==> src/rtl/hwpe_tcdm_port_sequencer.sv <==
// Splits one wide TCDM transaction into NrPorts narrow port requests and
// reassembles the narrow responses into a single wide response beat.

module hwpe_tcdm_port_lane #(
    parameter int unsigned DataWidth = 64
) (
    input  logic                 clk_i,
    input  logic                 rst_i,
    input  logic                 issue_i,
    input  logic                 track_i,
    input  logic                 clear_i,
    input  logic                 q_ready_i,
    input  logic                 p_valid_i,
    input  logic [DataWidth-1:0] p_data_i,
    output logic                 q_valid_o,
    output logic                 issued_d_o,
    output logic                 done_d_o,
    output logic [DataWidth-1:0] buf_o
);

    logic                 issued_q, issued_d;
    logic                 done_q, done_d;
    logic [DataWidth-1:0] buf_q, buf_d;
    logic                 grant;
    logic                 accept;

    assign q_valid_o = issue_i & ~issued_q;
    assign grant     = q_valid_o & q_ready_i;
    // A response may land in the same cycle as its own grant.
    assign accept    = track_i & p_valid_i & (issued_q | grant) & ~done_q;

    always_comb begin
        issued_d = issued_q;
        done_d   = done_q;
        buf_d    = buf_q;
        if (clear_i) begin
            issued_d = 1'b0;
            done_d   = 1'b0;
        end else begin
            if (grant) begin
                issued_d = 1'b1;
            end
            if (accept) begin
                done_d = 1'b1;
                buf_d  = p_data_i;
            end
        end
    end

    always_ff @(posedge clk_i or posedge rst_i) begin
        if (rst_i) begin
            issued_q <= 1'b0;
            done_q   <= 1'b0;
            buf_q    <= '0;
        end else begin
            issued_q <= issued_d;
            done_q   <= done_d;
            buf_q    <= buf_d;
        end
    end

    assign issued_d_o = issued_d;
    assign done_d_o   = done_d;
    assign buf_o      = buf_q;

endmodule

module hwpe_tcdm_port_sequencer #(
    parameter int unsigned NrPorts       = 4,
    parameter int unsigned PortDataWidth = 64,
    parameter int unsigned AddrWidth     = 32,
    localparam int unsigned W            = NrPorts * PortDataWidth,
    localparam int unsigned B            = W / 8
) (
    input  logic                         clk_i,
    input  logic                         rst_i,
    input  logic                         wide_req_i,
    output logic                         wide_gnt_o,
    input  logic [AddrWidth-1:0]         wide_addr_i,
    input  logic                         wide_wen_i,
    input  logic [B-1:0]                 wide_be_i,
    input  logic [W-1:0]                 wide_data_i,
    output logic                         wide_r_valid_o,
    output logic [W-1:0]                 wide_r_data_o,
    output logic [NrPorts-1:0]           narrow_q_valid_o,
    input  logic [NrPorts-1:0]           narrow_q_ready_i,
    output logic [NrPorts*AddrWidth-1:0] narrow_addr_o,
    output logic [NrPorts-1:0]           narrow_write_o,
    output logic [B-1:0]                 narrow_strb_o,
    output logic [W-1:0]                 narrow_data_o,
    input  logic [NrPorts-1:0]           narrow_p_valid_i,
    input  logic [W-1:0]                 narrow_p_data_i,
    output logic                         busy_o
);

    localparam int unsigned PortBytes = PortDataWidth / 8;

    typedef enum logic [1:0] {
        IDLE  = 2'd0,
        ISSUE = 2'd1,
        WAIT  = 2'd2,
        RESP  = 2'd3
    } state_e;

    state_e                 state_q, state_d;
    logic [AddrWidth-1:0]   addr_q, addr_d;
    logic                   wen_q, wen_d;
    logic [B-1:0]           be_q, be_d;
    logic [W-1:0]           data_q, data_d;

    logic [NrPorts-1:0]     issued_nxt;
    logic [NrPorts-1:0]     done_nxt;
    logic                   in_issue;
    logic                   in_track;
    logic                   in_resp;

    assign in_issue = (state_q == ISSUE);
    assign in_track = (state_q == ISSUE) || (state_q == WAIT);
    assign in_resp  = (state_q == RESP);

    for (genvar i = 0; i < NrPorts; i++) begin : g_port
        hwpe_tcdm_port_lane #(
            .DataWidth (PortDataWidth)
        ) i_lane (
            .clk_i      (clk_i),
            .rst_i      (rst_i),
            .issue_i    (in_issue),
            .track_i    (in_track),
            .clear_i    (in_resp),
            .q_ready_i  (narrow_q_ready_i[i]),
            .p_valid_i  (narrow_p_valid_i[i]),
            .p_data_i   (narrow_p_data_i[i*PortDataWidth +: PortDataWidth]),
            .q_valid_o  (narrow_q_valid_o[i]),
            .issued_d_o (issued_nxt[i]),
            .done_d_o   (done_nxt[i]),
            .buf_o      (wide_r_data_o[i*PortDataWidth +: PortDataWidth])
        );

        // Address wraps naturally modulo 2^AddrWidth; forced to 0 while idle.
        assign narrow_addr_o[i*AddrWidth +: AddrWidth] =
            busy_o ? addr_q + AddrWidth'(i * PortBytes) : '0;
        assign narrow_write_o[i] = busy_o & ~wen_q;
    end

    always_comb begin
        state_d = state_q;
        addr_d  = addr_q;
        wen_d   = wen_q;
        be_d    = be_q;
        data_d  = data_q;
        unique case (state_q)
            IDLE: begin
                if (wide_req_i) begin
                    addr_d  = wide_addr_i;
                    wen_d   = wide_wen_i;
                    be_d    = wide_be_i;
                    data_d  = wide_data_i;
                    state_d = ISSUE;
                end
            end
            ISSUE: begin
                if (&done_nxt) begin
                    state_d = RESP;
                end else if (&issued_nxt) begin
                    state_d = WAIT;
                end
            end
            WAIT: begin
                if (&done_nxt) begin
                    state_d = RESP;
                end
            end
            RESP: begin
                state_d = IDLE;
            end
            default: begin
                state_d = IDLE;
            end
        endcase
    end

    always_ff @(posedge clk_i or posedge rst_i) begin
        if (rst_i) begin
            state_q <= IDLE;
            addr_q  <= '0;
            wen_q   <= 1'b0;
            be_q    <= '0;
            data_q  <= '0;
        end else begin
            state_q <= state_d;
            addr_q  <= addr_d;
            wen_q   <= wen_d;
            be_q    <= be_d;
            data_q  <= data_d;
        end
    end

    assign wide_gnt_o     = (state_q == IDLE);
    assign wide_r_valid_o = in_resp;
    assign busy_o         = (state_q != IDLE);
    assign narrow_strb_o  = be_q;
    assign narrow_data_o  = data_q;

endmodule

==> config.mk <==
export PLATFORM = asap7
export DESIGN_NAME = hwpe_tcdm_port_sequencer
export DESIGN_NICKNAME = d
export VERILOG_FILES = /design/src/rtl/hwpe_tcdm_port_sequencer.sv
export SDC_FILE = /design/constraint.sdc
export NUM_CORES = 1
export LEC_CHECK = 0
export BUFFER_PORTS_ARGS = -buffer_cell BUFx2_ASAP7_75t_R
export CORE_AREA = 1 1 43.1 43.3
export CORNER = BC
export CTS_CLUSTER_SIZE = 10
export DETAILED_ROUTE_END_ITERATION = 8
export DIE_AREA = 0 0 44.1 44.3
export GPL_ROUTABILITY_DRIVEN = 0
export SETUP_SLACK_MARGIN = 50.0
export SYNTH_ARGS = -nofsm -noshare
export SYNTH_HDL_FRONTEND = slang
export SYNTH_SLANG_ARGS = --single-unit
export TNS_END_PERCENT = 100
==> constraint.sdc <==
# times in ps, capacitances in fF
create_clock -name clk_i -period 3130 [get_ports clk_i]
set_input_delay 313 -clock clk_i [delete_from_list [all_inputs] [get_ports clk_i]]
set_output_delay 313 -clock clk_i [all_outputs]
set_load 5 [all_outputs]
# Word level (Yosys, flattened, before mapping)
# Index checks and enable logic that the tools add are counted.
# Widths: inputs -> output; s select.
[totals]
register_bits = 587
inputBits = 588
output_inout_bits = 683
elab_cells = 97
[op_classes]
add_sub_neg = 3
eq_ne = 6
n_mux = 25
n_bitwise = 35
reduce_logical = 11
[op_table]
columns = ["cell", "n"]
rows = [
  ["$mux 32", 4],
  ["$add 32x5->32 const B", 2],
  ["$add 32x4->32 const B", 1],
  ["$and 1x1->1", 21],
  ["$mux 1", 16],
  ["$not 1->1", 10],
  ["$reduce_and 2->1", 5],
  ["$mux 2", 4],
  ["$pmux 2 s4", 1],
  ["$reduce_and 4->1", 2],
  ["$eq 2x2->1 const B", 2],
  ["$or 1x1->1", 4],
  ["$ne 3x3->1 const B", 1],
  ["$reduce_and 3->1", 1],
  ["$eq 2x1->1 const B", 1],
  ["$logic_not 2->1", 1],
  ["$ne 2x1->1 const B", 1],
  ["$ne 2x2->1 const B", 1],
  ["$reduce_bool 2->1", 1],
  ["$logic_or 1x1->1", 1],
]

# Longest topological paths before layout
# Gate-level depths: netlist of the first run.
[depth]
depth_word = 11
mapped_depth = 9
depth_no_buf = 7

# Hierarchy
# Synthesis of the first run repeated with hierarchy kept, for this count alone.
[hier_totals]
hier_cells = 2840
area_unflattened_um2 = 409.129
[by_module_without_submodules]
columns = ["mod", "instances", "cells_per_inst", "area_each_um2", "seq_area_each_um2"]
rows = [
  ["hwpe_tcdm_port_sequencer", 1, 1720, 238.602, 122.443],
  ["hwpe_tcdm_port_lane", 4, 280, 42.632, 25.019],
]

# Worst setup path after synthesis of the first run
# No wires, ideal clock.
[synth_path]
path_kind = "register -> output"
from = "register addr_q[8]"
to = "output port narrow_addr_o[63]"
arrival_time_ps = 230.9
required_ps = 2817.0
slack_ps = 2586.1
stages_incl_launch_ff = 8
path_buffers = 1
cell_sequence = "DFFASRHQNx1 -> BUFx6f -> OR5x2 -> OR3x2 -> OR3x2 -> OR3x1 -> XOR2x2 -> AND2x4"
[synth_between]
elab_chain_len = 2
[synth_lines]
columns = ["element", "line", "rtl"]
rows = [
  ["from (decl)", "106", "logic [AddrWidth-1:0] addr_q, addr_d;"],
  ["from (signal assigned)", "191", "addr_q <= addr_d;"],
  ["$add 32x4->32", "141", "busy_o ? addr_q + AddrWidth'(i * PortBytes) : '0;"],
  ["$mux 32", "141", ""],
  ["to (decl)", "87", "output logic [NrPorts*AddrWidth-1:0] narrow_addr_o,"],
]
# No other way between the ends.

# Final worst setup path of the first run
[layout_path]
from = "register state_q[1]"
to = "output port narrow_addr_o[113]"
[layout_between]
elab_chain_len = 2
[layout_lines]
columns = ["element", "line", "rtl"]
rows = [
  ["from (decl)", "105", "state_e state_q, state_d;"],
  ["from (signal assigned)", "190", "state_q <= state_d;"],
  ["$reduce_bool 2->1", "200", "assign busy_o = (state_q != IDLE);"],
  ["$mux 32", "141", ""],
]
# No other way between the ends.

==> results.md, run 1 <==
* Vias post-DR at 34,800
* Fmax at 1330 MHz
* Avg WL per Cell at 3.38 um
* Least-Margin Pin Slew at 367 ps
* Clk buf depth at 3
* Leakage power at approximately 260 nW
* R2R Setup Slk at 2633 ps
* Synth cell types at 39
* Initial Util at roughly 23%
* Dpl cells at 4,901
* Post-DP Area at 522 um2
* Post-DP HPWL at between 10,000 and 15,000 um
* All-layer global routing usage at under 10%
* Final slew viol count at 68
* CP Class: reg -> out
* Failing checks: slew limit
* Min-Delay Path Class: reg -> reg
* Layout cell share with drive strength beyond 1 at between 40% and 50%
* Worst endpoint data arrival time at between 400 and 500 ps
* Post-CTS setup buffers at 0
* First-pass iteration count of the detailed router at 4
* Cts hold-fix bufs at 0
* Power per cell area at 3870 mW/mm2
* First-pass GRT wire length at 22,700 um
* CTS Buf Count at 68
* Final Hold Fails at 0
* Period minus WS final at roughly 750 ps
* CTS sink cnt at between 500 and 600
* Syn Area/Cell at around 0.14 um2
* Die Footprint at 0.00195 mm2
* Vias in the first global route at slightly above 30,000
* Post-Layout Cell Count at 4,977
* Placeable core region at 0.00177 mm2
* Worst Setup Start Kind: flip-flop
* Pin count of the biggest net entering global routing at about 140
* I/O pins at roughly 1,300
* DRC Markers at 0
* Global Route M3 Usage at 16.1%
* Clock tree from TritonCTS: built
* Fillers at a little over 8,000
* CP required at 2817 ps
* Max H-tree Level at 3
* Synth Instances at about 2,900
* Setup TNS at 0 ps
* Antenna Nets Post-Route at 0
* Final worst path period share at 24.0%
* Worst-Skew Late Latency at 81 ps
* CP endpoint kind: output pin
* Root Driver: BUFx8
* #FFs+latches synth at around 590
* Highest-count cells in the layout ignoring fill and taps: BUFx2, DFFASRHQNx1, TIEHIx1
* Crit-path max FO at 52
* Final Net Count at 5,169
* Total congestion overflow at 0
* Status: finished, violations left
* Gr busiest metal: M2
* M2 Use GR at 19.2%
* PortBufs at 1,270
* Max rail drop VDD at approximately 0.0012 V
* Design Area, Final at 544 um2
* Yosys warning total at 1
* Die X at 44.1 um
* M4 usage at approximately 7.7%
* Commonest non-fill, non-tap cell in the layout: BUFx2
* Via density at 7.00
* Final WS setup at 2378 ps
* Ant diodes at 0
* Max-slew headroom at -14.7%
* Post-Syn Area at 407 um2
* Max cap viols at 0
* RSZ-0062 raised after global routing: false
* Setup WS pre-CTS at 2475 ps
* Sequential share of the synthesized area at between 50% and 60%
* Setup violators final at 0
* Worst-path clk slew at 9 ps
* Drt total wl at 16,800 um
* Fin Clk Skew at 6.47 ps
* Cell row count at 156
* Starting DRC count in detailed routing at 745
* Area Overhead vs Synth at 33.9%
* Die Ht at around 44 um
* Cts repair resizes at 0
## worst max-delay path: stages, from the launching register on
cell         delay [ps]
DFFASRHQNx1          77
AND2x6               39
INVx2                59
BUFx3                51
OA211x2              55
BUFx2                21
## per-layer routing
| layer | routed length [um] | part of all wire, % | vias to the layer above |
|---|---|---|---|
| M3 | 6500 | 39 | 3022 |
| M4 | 3050 | 18 | 953 |
| M2 | 5210 | 31 | 18900 |
| M5 | 2050 | 12 | 0 |
| M6 | 0 | 0 | 0 |
| M1 | - | - | 11900 |
| M7 | 0 | 0 | - |
## flip-flops by register name (all words and copies together) (netlist names)
signal / flops
addr_q: 32
g_port.i_lane.buf_o: 256
g_port.i_lane.done_q: 4
g_port.i_lane.issued_q: 4
narrow_data_o: 256
narrow_strb_o: 32
state_q: 2
wen_q: 1
## power by group
group          internal [mW]  total [mW]  switching [mW]
registers              0.510       0.584          0.0733
clock network          0.192       0.314           0.122
logic                  0.504        1.21           0.703
## final timing paths
| path | start | end | cells after the start |
|---|---|---|---|
| setup / recovery | state_q[1] | narrow_addr_o[113] | 5 |
| hold reg to reg | g_port[0].i_lane.buf_o[0] | g_port[0].i_lane.buf_o[0] | 2 |
| hold / removal | g_port[0].i_lane.buf_o[0] | g_port[0].i_lane.buf_o[0] | 2 |
| min in group asynchronous | rst_i | g_port[3].i_lane.buf_o[9] | 2 |
| max in group asynchronous | rst_i | narrow_data_o[18] | 5 |
| setup reg to reg | state_q[1] | addr_q[21] | 6 |
## layout make-up
type | count | area, um2 | area share, %
clock buffer | 70 | 21.1 | 3.87
tie | 587 | 25.7 | 4.72
tap | 391 | 11.4 | 2.09
multi-input combinational | 1469 | 142 | 26.1
sequential | 587 | 223 | 40.9
clock inverter | 5 | 1.02 | 0.187
inverter | 568 | 24.9 | 4.57
timing repair buffer | 1300 | 95.9 | 17.6
## cell usage after synthesis (all sizes together)
master | n | area share [%]
AND5 | 1 | 0.029
OAI22 | 1 | 0.036
OR2 | 23 | 0.52
INV | 568 | 6.1
NOR2 | 36 | 0.77
OAI21 | 18 | 0.52
AND2 | 27 | 0.61
DFFASRHQN | 587 | 55
NOR3 | 3 | 0.12
OA211 | 16 | 0.46
AOI211 | 5 | 0.22
OR3 | 91 | 2.0
OA222 | 2 | 0.086
XNOR2 | 3 | 0.12
OA221 | 1 | 0.057
AO21 | 431 | 9.3
AOI21 | 6 | 0.17
AND3 | 52 | 1.1
OR4 | 18 | 0.46
TIEHI | 1 | 0.011
NAND2 | 131 | 2.8
AO221 | 1 | 0.036
OA21 | 582 | 15
BUF | 240 | 4.4
AOI221 | 1 | 0.050
NAND3 | 1 | 0.039
OR5 | 7 | 0.20
XOR2 | 10 | 0.39
AND4 | 2 | 0.050
## cell families (layout without fill, tap and decap cells)
group	Yosys count	after routing	share of synthesized area [%]
other	1	587	0.0108
buffers and inverters	808	1943	10.5
and+or+nand+nor	392	392	8.72
xor gates and xnor gates	13	13	0.516
DFF	587	587	54.7
AOI/OAI and AO/OA	1064	1064	25.5
## per-stage QoR
step / power [mW] / hold WS, ps / utilization, %
global placement: 1.79 / 47.6 / 29.5
finish: 2.10 / 48.1 / 30.7
global route: 2.17 / 49.2 / 30.7
floorplan: 1.51 / 45.6 / -
CTS: 2.11 / 48.2 / 30.7
detailed placement: 1.80 / 47.7 / 29.5
No activity file was read; power rests on OpenSTA's default activity.
==> run 2: changes to the inputs <==
==> constraint.sdc (replaced) <==
# times in ps, capacitances in fF
create_clock -name clk_i -period 620 [get_ports clk_i]
set_input_delay 62 -clock clk_i [delete_from_list [all_inputs] [get_ports clk_i]]
set_output_delay 62 -clock clk_i [all_outputs]
set_load 5 [all_outputs]
==> results.md, run 2 (same netlist as run 1, synthesis figures left out) <==
* Status: complete, no violations
* Total congestion overflow at 0
* Worst Setup Start Kind: flip-flop
* Avg WL per Cell at ~2.9 um
* Worst path depth at 4
* Final Hold Fails at 0
* CP required at 558 ps
* First-pass iteration count of the detailed router at 5
* Sw Share at 42.7%
* CP Class: reg -> out
* Antenna Nets Post-Route at 0
* Cts repair resizes at 0
* Worst endpoint data arrival time at 437 ps
* Vias in the first global route at 36,200
* Cts hold-fix bufs at 999
* CP endpoint kind: output pin
* Die X at 44.1 um
* WHS at 10.7 ps
* Area Overhead vs Synth at 53.8%
* RSZ-0062 raised after global routing: false
* Crit-path max FO at 80
* Initial Util at between 20% and 30%
* Largest stage delay, worst path at 76 ps
* Internal power at 6.23 mW
* Cells on Worst Hold Path at 3
* Fin Clk Skew at 7.39 ps
* First-pass GRT wire length at 24,400 um
* Highest-count cells in the layout ignoring fill and taps: BUFx2, DFFASRHQNx1, TIEHIx1
* Final slew viol count at 0
* Max rail drop VDD at 0.00566 V
* Max H-tree Level at 3
* Setup violators final at 0
* PortBufs at 1,270
* Worst r2r path cells at 4
* Leakage power at roughly 310 nW
* Max-slew headroom at around 18%
* Final worst path period share at 80.5%
* Clk pwr share at roughly 15%
* Post-DP HPWL at 13,300 um
* Die Footprint at 0.00195 mm2
* Layout cell share with drive strength beyond 1 at 55.4%
* Fmax at 2000 MHz
* Critical-path cell list: AND2x6, BUFx6f, NOR2x1, BUFx2
* Drt total wl at 17,700 um
* Starting DRC count in detailed routing at 847
* Commonest non-fill, non-tap cell in the layout: BUFx2
* Worst-path clk slew at ~9.1 ps
* Post-CTS setup buffers at 0
* Reg power frac at 27.2%
* Worst path buffer plus inverter count at 2
* Ant diodes at 0
* Final WS setup at about 120 ps
* I/O pins at approximately 1,300
* Power per cell area at 17,400 mW/mm2
* Worst-Skew Late Latency at 80 ps
* Placeable core region at approximately 0.0018 mm2
* Root Driver: BUFx8
* Max cap viols at 0
* Clock tree from TritonCTS: built
* Clk buf depth at 3
* Psw at roughly 4.6 mW
* Min-Delay Path Class: in -> reg
* Post-Layout Cell Count at 6,072
* Cell row count at between 150 and 200
* Pin count of the biggest net entering global routing at around 130
* Vias post-DR at ~41,000
* CTS Buf Count at 68
* Setup TNS at 0 ps
* Final Net Count at 6,264
* Family with the most delay on the worst path: simple AND/OR/NAND/NOR gates
* All-layer global routing usage at 10.4%
* Dpl cells at 4,910
* DRC Markers at 0
* Via density at 6.69
* Util after Layout at 35.3%
* Slowest-stage cell, CP: DFFASRHQNx1
* Die Ht at 44.3 um
* Setup WS pre-CTS at roughly 210 ps
* Least-Margin Pin Slew at 261 ps
* CTS sink cnt at 587
* Period minus WS final at ~500 ps
* Gate power share at 58.0%
-- run 2: changes by cell type in the layout (fill, tap and decap cells not counted) --
| cell | previous run | this run |
|---|---|---|
| BUFx2 | 1269 | 2354 |
| BUFx3 | 22 | 28 |
| BUFx6f | 7 | 10 |
| BUFx16f | 61 | 63 |
| INVx8 | 4 | 2 |
| CKINVDCx12 | 0 | 1 |
| INVx11 | 0 | 1 |
| INVx3 | 1 | 0 |
-- run 2: final cells by class --
class | count | area [um2]
clock inverter | 4 | 1.11
tie | 587 | 25.7
sequential | 587 | 223
tap | 391 | 11.4
inverter | 568 | 25.0
fill | 8237 | 1150
multi-input combinational | 1469 | 142
timing repair buffer | 2395 | 176
clock buffer | 71 | 21.4
-- run 2: per-stage QoR --
step / instance area [um2] / power [mW]
2_1_floorplan: 432 / 7.52
3_3_place_gp: 523 / 9.06
3_5_place_dp: 523 / 9.08
4_1_cts: 618 / 10.8
5_1_grt: 625 / 11.2
6_report: 625 / 10.9
-- run 2: path summary, 6_finish.rpt --
kind                       slack, ps                  startpoint                    endpoint
hold / removal                    11         narrow_p_data_i[31]  g_port[0].i_lane.buf_o[31]
setup reg to reg                 137                  state_q[1]          narrow_data_o[207]
setup / recovery                 121                  state_q[1]           narrow_addr_o[33]
min in group asynchronous         20                       rst_i          narrow_data_o[103]
hold reg to reg                   48  g_port[0].i_lane.buf_o[36]  g_port[0].i_lane.buf_o[36]
max in group asynchronous        409                       rst_i           narrow_data_o[14]
-- run 2: metal layers --
layer | vias to the layer above | wire, um | track usage, %
M7 | - | 0 | 0
M6 | 4 | 13 | 0.0564
M5 | 12 | 1570 | 5.96
M4 | 968 | 3080 | 6.80
M3 | 3870 | 7510 | 18.3
M2 | 21700 | 5470 | 21.0
M1 | 14100 | - | -
-- run 2: power groups by stage --
stage	clock [mW]	combinational (mW)	sequential [mW]
finish	1.61	6.30	2.95
detailed placement	0	6.11	2.97
CTS	1.62	6.28	2.95
global route	1.67	6.52	2.98
floorplan	0	4.66	2.86
global placement	0	6.10	2.96
-- run 2: worst register-to-register path: cells and delay by family (launching register included) --
family          cells  stage delay [ps]
buf+inv             1               98
simple gates        2              215
flops               1               76
compound gates      1               74
==> run 3: changes to the inputs <==
--- a/config.mk
+++ b/config.mk
@@ -5,12 +5,13 @@
 export SDC_FILE = /design/constraint.sdc
 export NUM_CORES = 1
 export LEC_CHECK = 0
+export ABC_AREA = 1
 export BUFFER_PORTS_ARGS = -buffer_cell BUFx2_ASAP7_75t_R
-export CORE_AREA = 1 1 43.1 43.3
+export CORE_AREA = 1 1 42.9 43.1
 export CORNER = BC
 export CTS_CLUSTER_SIZE = 10
 export DETAILED_ROUTE_END_ITERATION = 8
-export DIE_AREA = 0 0 44.1 44.3
+export DIE_AREA = 0 0 43.9 44.1
 export GPL_ROUTABILITY_DRIVEN = 0
 export SETUP_SLACK_MARGIN = 50.0
 export SYNTH_ARGS = -nofsm -noshare
==> constraint.sdc (replaced) <==
# times in ps, capacitances in fF
create_clock -name clk_i -period 450 [get_ports clk_i]
set_input_delay 45 -clock clk_i [delete_from_list [all_inputs] [get_ports clk_i]]
set_output_delay 45 -clock clk_i [all_outputs]
set_load 5 [all_outputs]
==> results.md, run 3 <==
* Avg WL per Cell at 2.95 um
* Worst-path clk slew at 8 ps
* CTS Buf Count at 68
* Cell row count at 155
* #FFs+latches synth at 587
* Top post-synthesis cells by area: DFFASRHQNx1, AND3x1, AO21x1, INVx1, BUFx2
* Worst endpoint data arrival time at between 400 and 500 ps
* All-layer global routing usage at 11.4%
* Final worst path period share at 85.8%
* Vias post-DR at 43,800
* CP Class: reg -> reg
* M2 wire length at 6130 um
* M3 wire len at 8720 um
* Fin Clk Skew at 7.17 ps
* Total chip power at between 10 and 15 mW
* Max rail drop VDD at roughly 0.006 V
* Setup TNS at 0 ps
* Post-DP HPWL at approximately 15,000 um
* First-pass iteration count of the detailed router at 4
* Die X at 43.9 um
* Setup violators final at 0
* Clk buf depth at 3
* Min-Delay Path Class: in -> reg
* Synth Flop Type: DFFASRHQNx1
* Starting DRC count in detailed routing at 974
* Period minus WS final at 386 ps
* Layout cell share with drive strength beyond 1 at between 40% and 50%
* Post-synthesis xor/xnor area fraction at 0.159%
* Pin count of the biggest net entering global routing at ~120
* Die Ht at roughly 44 um
* Total congestion overflow at 0
* PortBufs at 1,270
* Least-Margin Pin Slew at between 300 and 400 ps
* Sequential share of the synthesized area at 55.0%
* Worst Setup Start Kind: flip-flop
* Placeable core region at 0.00175 mm2
* CP endpoint kind: flip-flop
* CP required at ~520 ps
* Clock tree from TritonCTS: built
* Area share of fa/ha/maj cells after synthesis at 0%
* CTS sink cnt at 587
* Ant diodes at 0
* CP endpoint: g_port[3].i_lane.buf_o[52]
* Root Driver: BUFx8
* Max cap viols at 0
* Commonest non-fill, non-tap cell in the layout: BUFx2
* Final Hold Fails at 0
* Simple-gate share of the synthesized area at 18.5%
* DRC Markers at 0
* Area leader, netlist: DFFASRHQNx1
* Max-slew headroom at -20.8%
* Synth Instances at 2,956
* Worst-Skew Late Latency at 80 ps
* Largest family of logic cells by synthesized area: simple AND/OR/NAND/NOR gates
* Drt total wl at 19,500 um
* Reg2reg end: g_port[3].i_lane.buf_o[52]
* Post-synthesis compound-gate area fraction at 15.3%
* I/O pins at 1,271
* Die Footprint at 0.00194 mm2
* Antenna Nets Post-Route at 0
* Failing checks: slew limit
* Synth cell types at 28
* Initial Util at 23.1%
* Most common cell in the netlist: INVx1
* Post-Syn Area at 404 um2
* Status: finished, violations left
* Via density at about 6.6
* Power per cell area at 21,000 mW/mm2
* Leakage power at about 330 nW
* WL M4 at 3060 um
* Worst r2r path cells at 7
* Top cells by count, synth: INVx1, DFFASRHQNx1, AND3x1, AO21x1, BUFx2
* Async S/R FF share, synth at 100%
* Fillers at a little over 8,000
* R2R Setup Slk at around 64 ps
* Yosys warning total at 1
* RSZ-0062 raised after global routing: true
* Crit-path max FO at 115
* Final slew viol count at a little over 60
* First-pass GRT wire length at ~26,000 um
* Fmax at 2590 MHz
* Synth top area share at 55.0%
* Vias in the first global route at 37,300
* Syn Area/Cell at 0.137 um2
* Max H-tree Level at 3
* Worst R2R Start: state_q[0]
* Final Net Count at 6,820
* Highest-count cells in the layout ignoring fill and taps: BUFx2, INVx1, DFFASRHQNx1, TIEHIx1, AND3x1
* Critical path startpoint: state_q[0]
* Area Overhead vs Synth at 62.7%
==> run 3: cell count changes after synthesis, moves of 19 or more <==
cell	previous run	this run
AND2x2	25	55
OR2x2	20	1
BUFx2	222	181
OR3x1	87	4
NOR2x1	36	59
OA21x2	582	91
AND3x1	52	567
AO21x1	431	542
INVx1	568	621
==> run 3: worst min path at each step <==
| stage | end | slack (ps) | cells past startpoint | startpoint |
|---|---|---|---|---|
| after floorplan | wen_q | 46 | 2 | wen_q |
| after global placement | narrow_data_o[1] | 48 | 2 | narrow_data_o[1] |
| after detailed placement | narrow_data_o[231] | 47 | 2 | narrow_data_o[231] |
| after CTS | narrow_data_o[156] | -26 | 3 | wide_data_i[156] |
| after global routing | narrow_data_o[247] | -0.2 | 4 | wide_data_i[247] |
| final | narrow_data_o[253] | 5 | 4 | wide_data_i[253] |
==> run 3: kinds of logic after synthesis <==
kind of cell,after synthesis
and+or+nand+nor,846
buffers and inverters,841
AOI/OAI and AO/OA,677
DFF,587
xor gates and xnor gates,4
other,1
==> run 3: per-stage QoR <==
stage	util [%]	setup WS [ps]	hold slack [ps]	cell area, um2	instances
after global routing	37.5	49.9	-0.213	658	6626
after CTS	35.5	50.9	-26.3	622	6142
after floorplan	-	126	45.8	430	3542
after global placement	29.9	103	47.7	523	5030
after detailed placement	29.9	106	47.5	523	5030
final	37.5	63.8	5.45	658	6626
==> run 3: critical path, cell delays in order, from the launching register on <==
cell and delay [ps]:
DFFASRHQNx1 48, BUFx3 27, XOR2x2 39, BUFx3 30, BUFx6f 29, AND3x1 49
BUFx2 16, AO21x1 15
==> run 3: area by class of cell <==
class / instances / area [um2] / area share, %
well taps: 388 / 11.3 / 1.72
tie cells: 587 / 25.7 / 3.90
clock buffers: 69 / 20.7 / 3.15
multi-input cells: 1527 / 138 / 21.0
inverters: 624 / 27.6 / 4.20
clock inverters: 7 / 2.13 / 0.324
flip-flops and latches: 587 / 223 / 33.8
repair buffers: 2837 / 209 / 31.8
==> run 3: report_power, final <==
part / total (mW) / switching, mW / internal [mW]
clock: 2.23 / 0.898 / 1.33
sequential: 3.66 / 0.393 / 3.27
combinational: 7.94 / 4.90 / 3.04
==> run 3: what timing repair did <==
| action | 4_1_cts | 5_1_grt |
|---|---|---|
| pin swaps | 1 | 3 |
| setup buffers | 10 | 9 |
| hold endpoints to repair | 689 | 245 |
| gates resized for setup | 6 | 5 |
| hold buffers | 1026 | 474 |
| endpoints found under the setup margin | 44 | 9 |
==> run 3: routing by layer <==
| metal | part of all wire [%] | GRT usage [%] |
|---|---|---|
| M2 | 31 | 21.9 |
| M6 | 0.16 | 0.157 |
| M4 | 16 | 7.61 |
| M7 | 0.0051 | 0 |
| M3 | 45 | 21.0 |
| M5 | 8.2 | 5.98 |
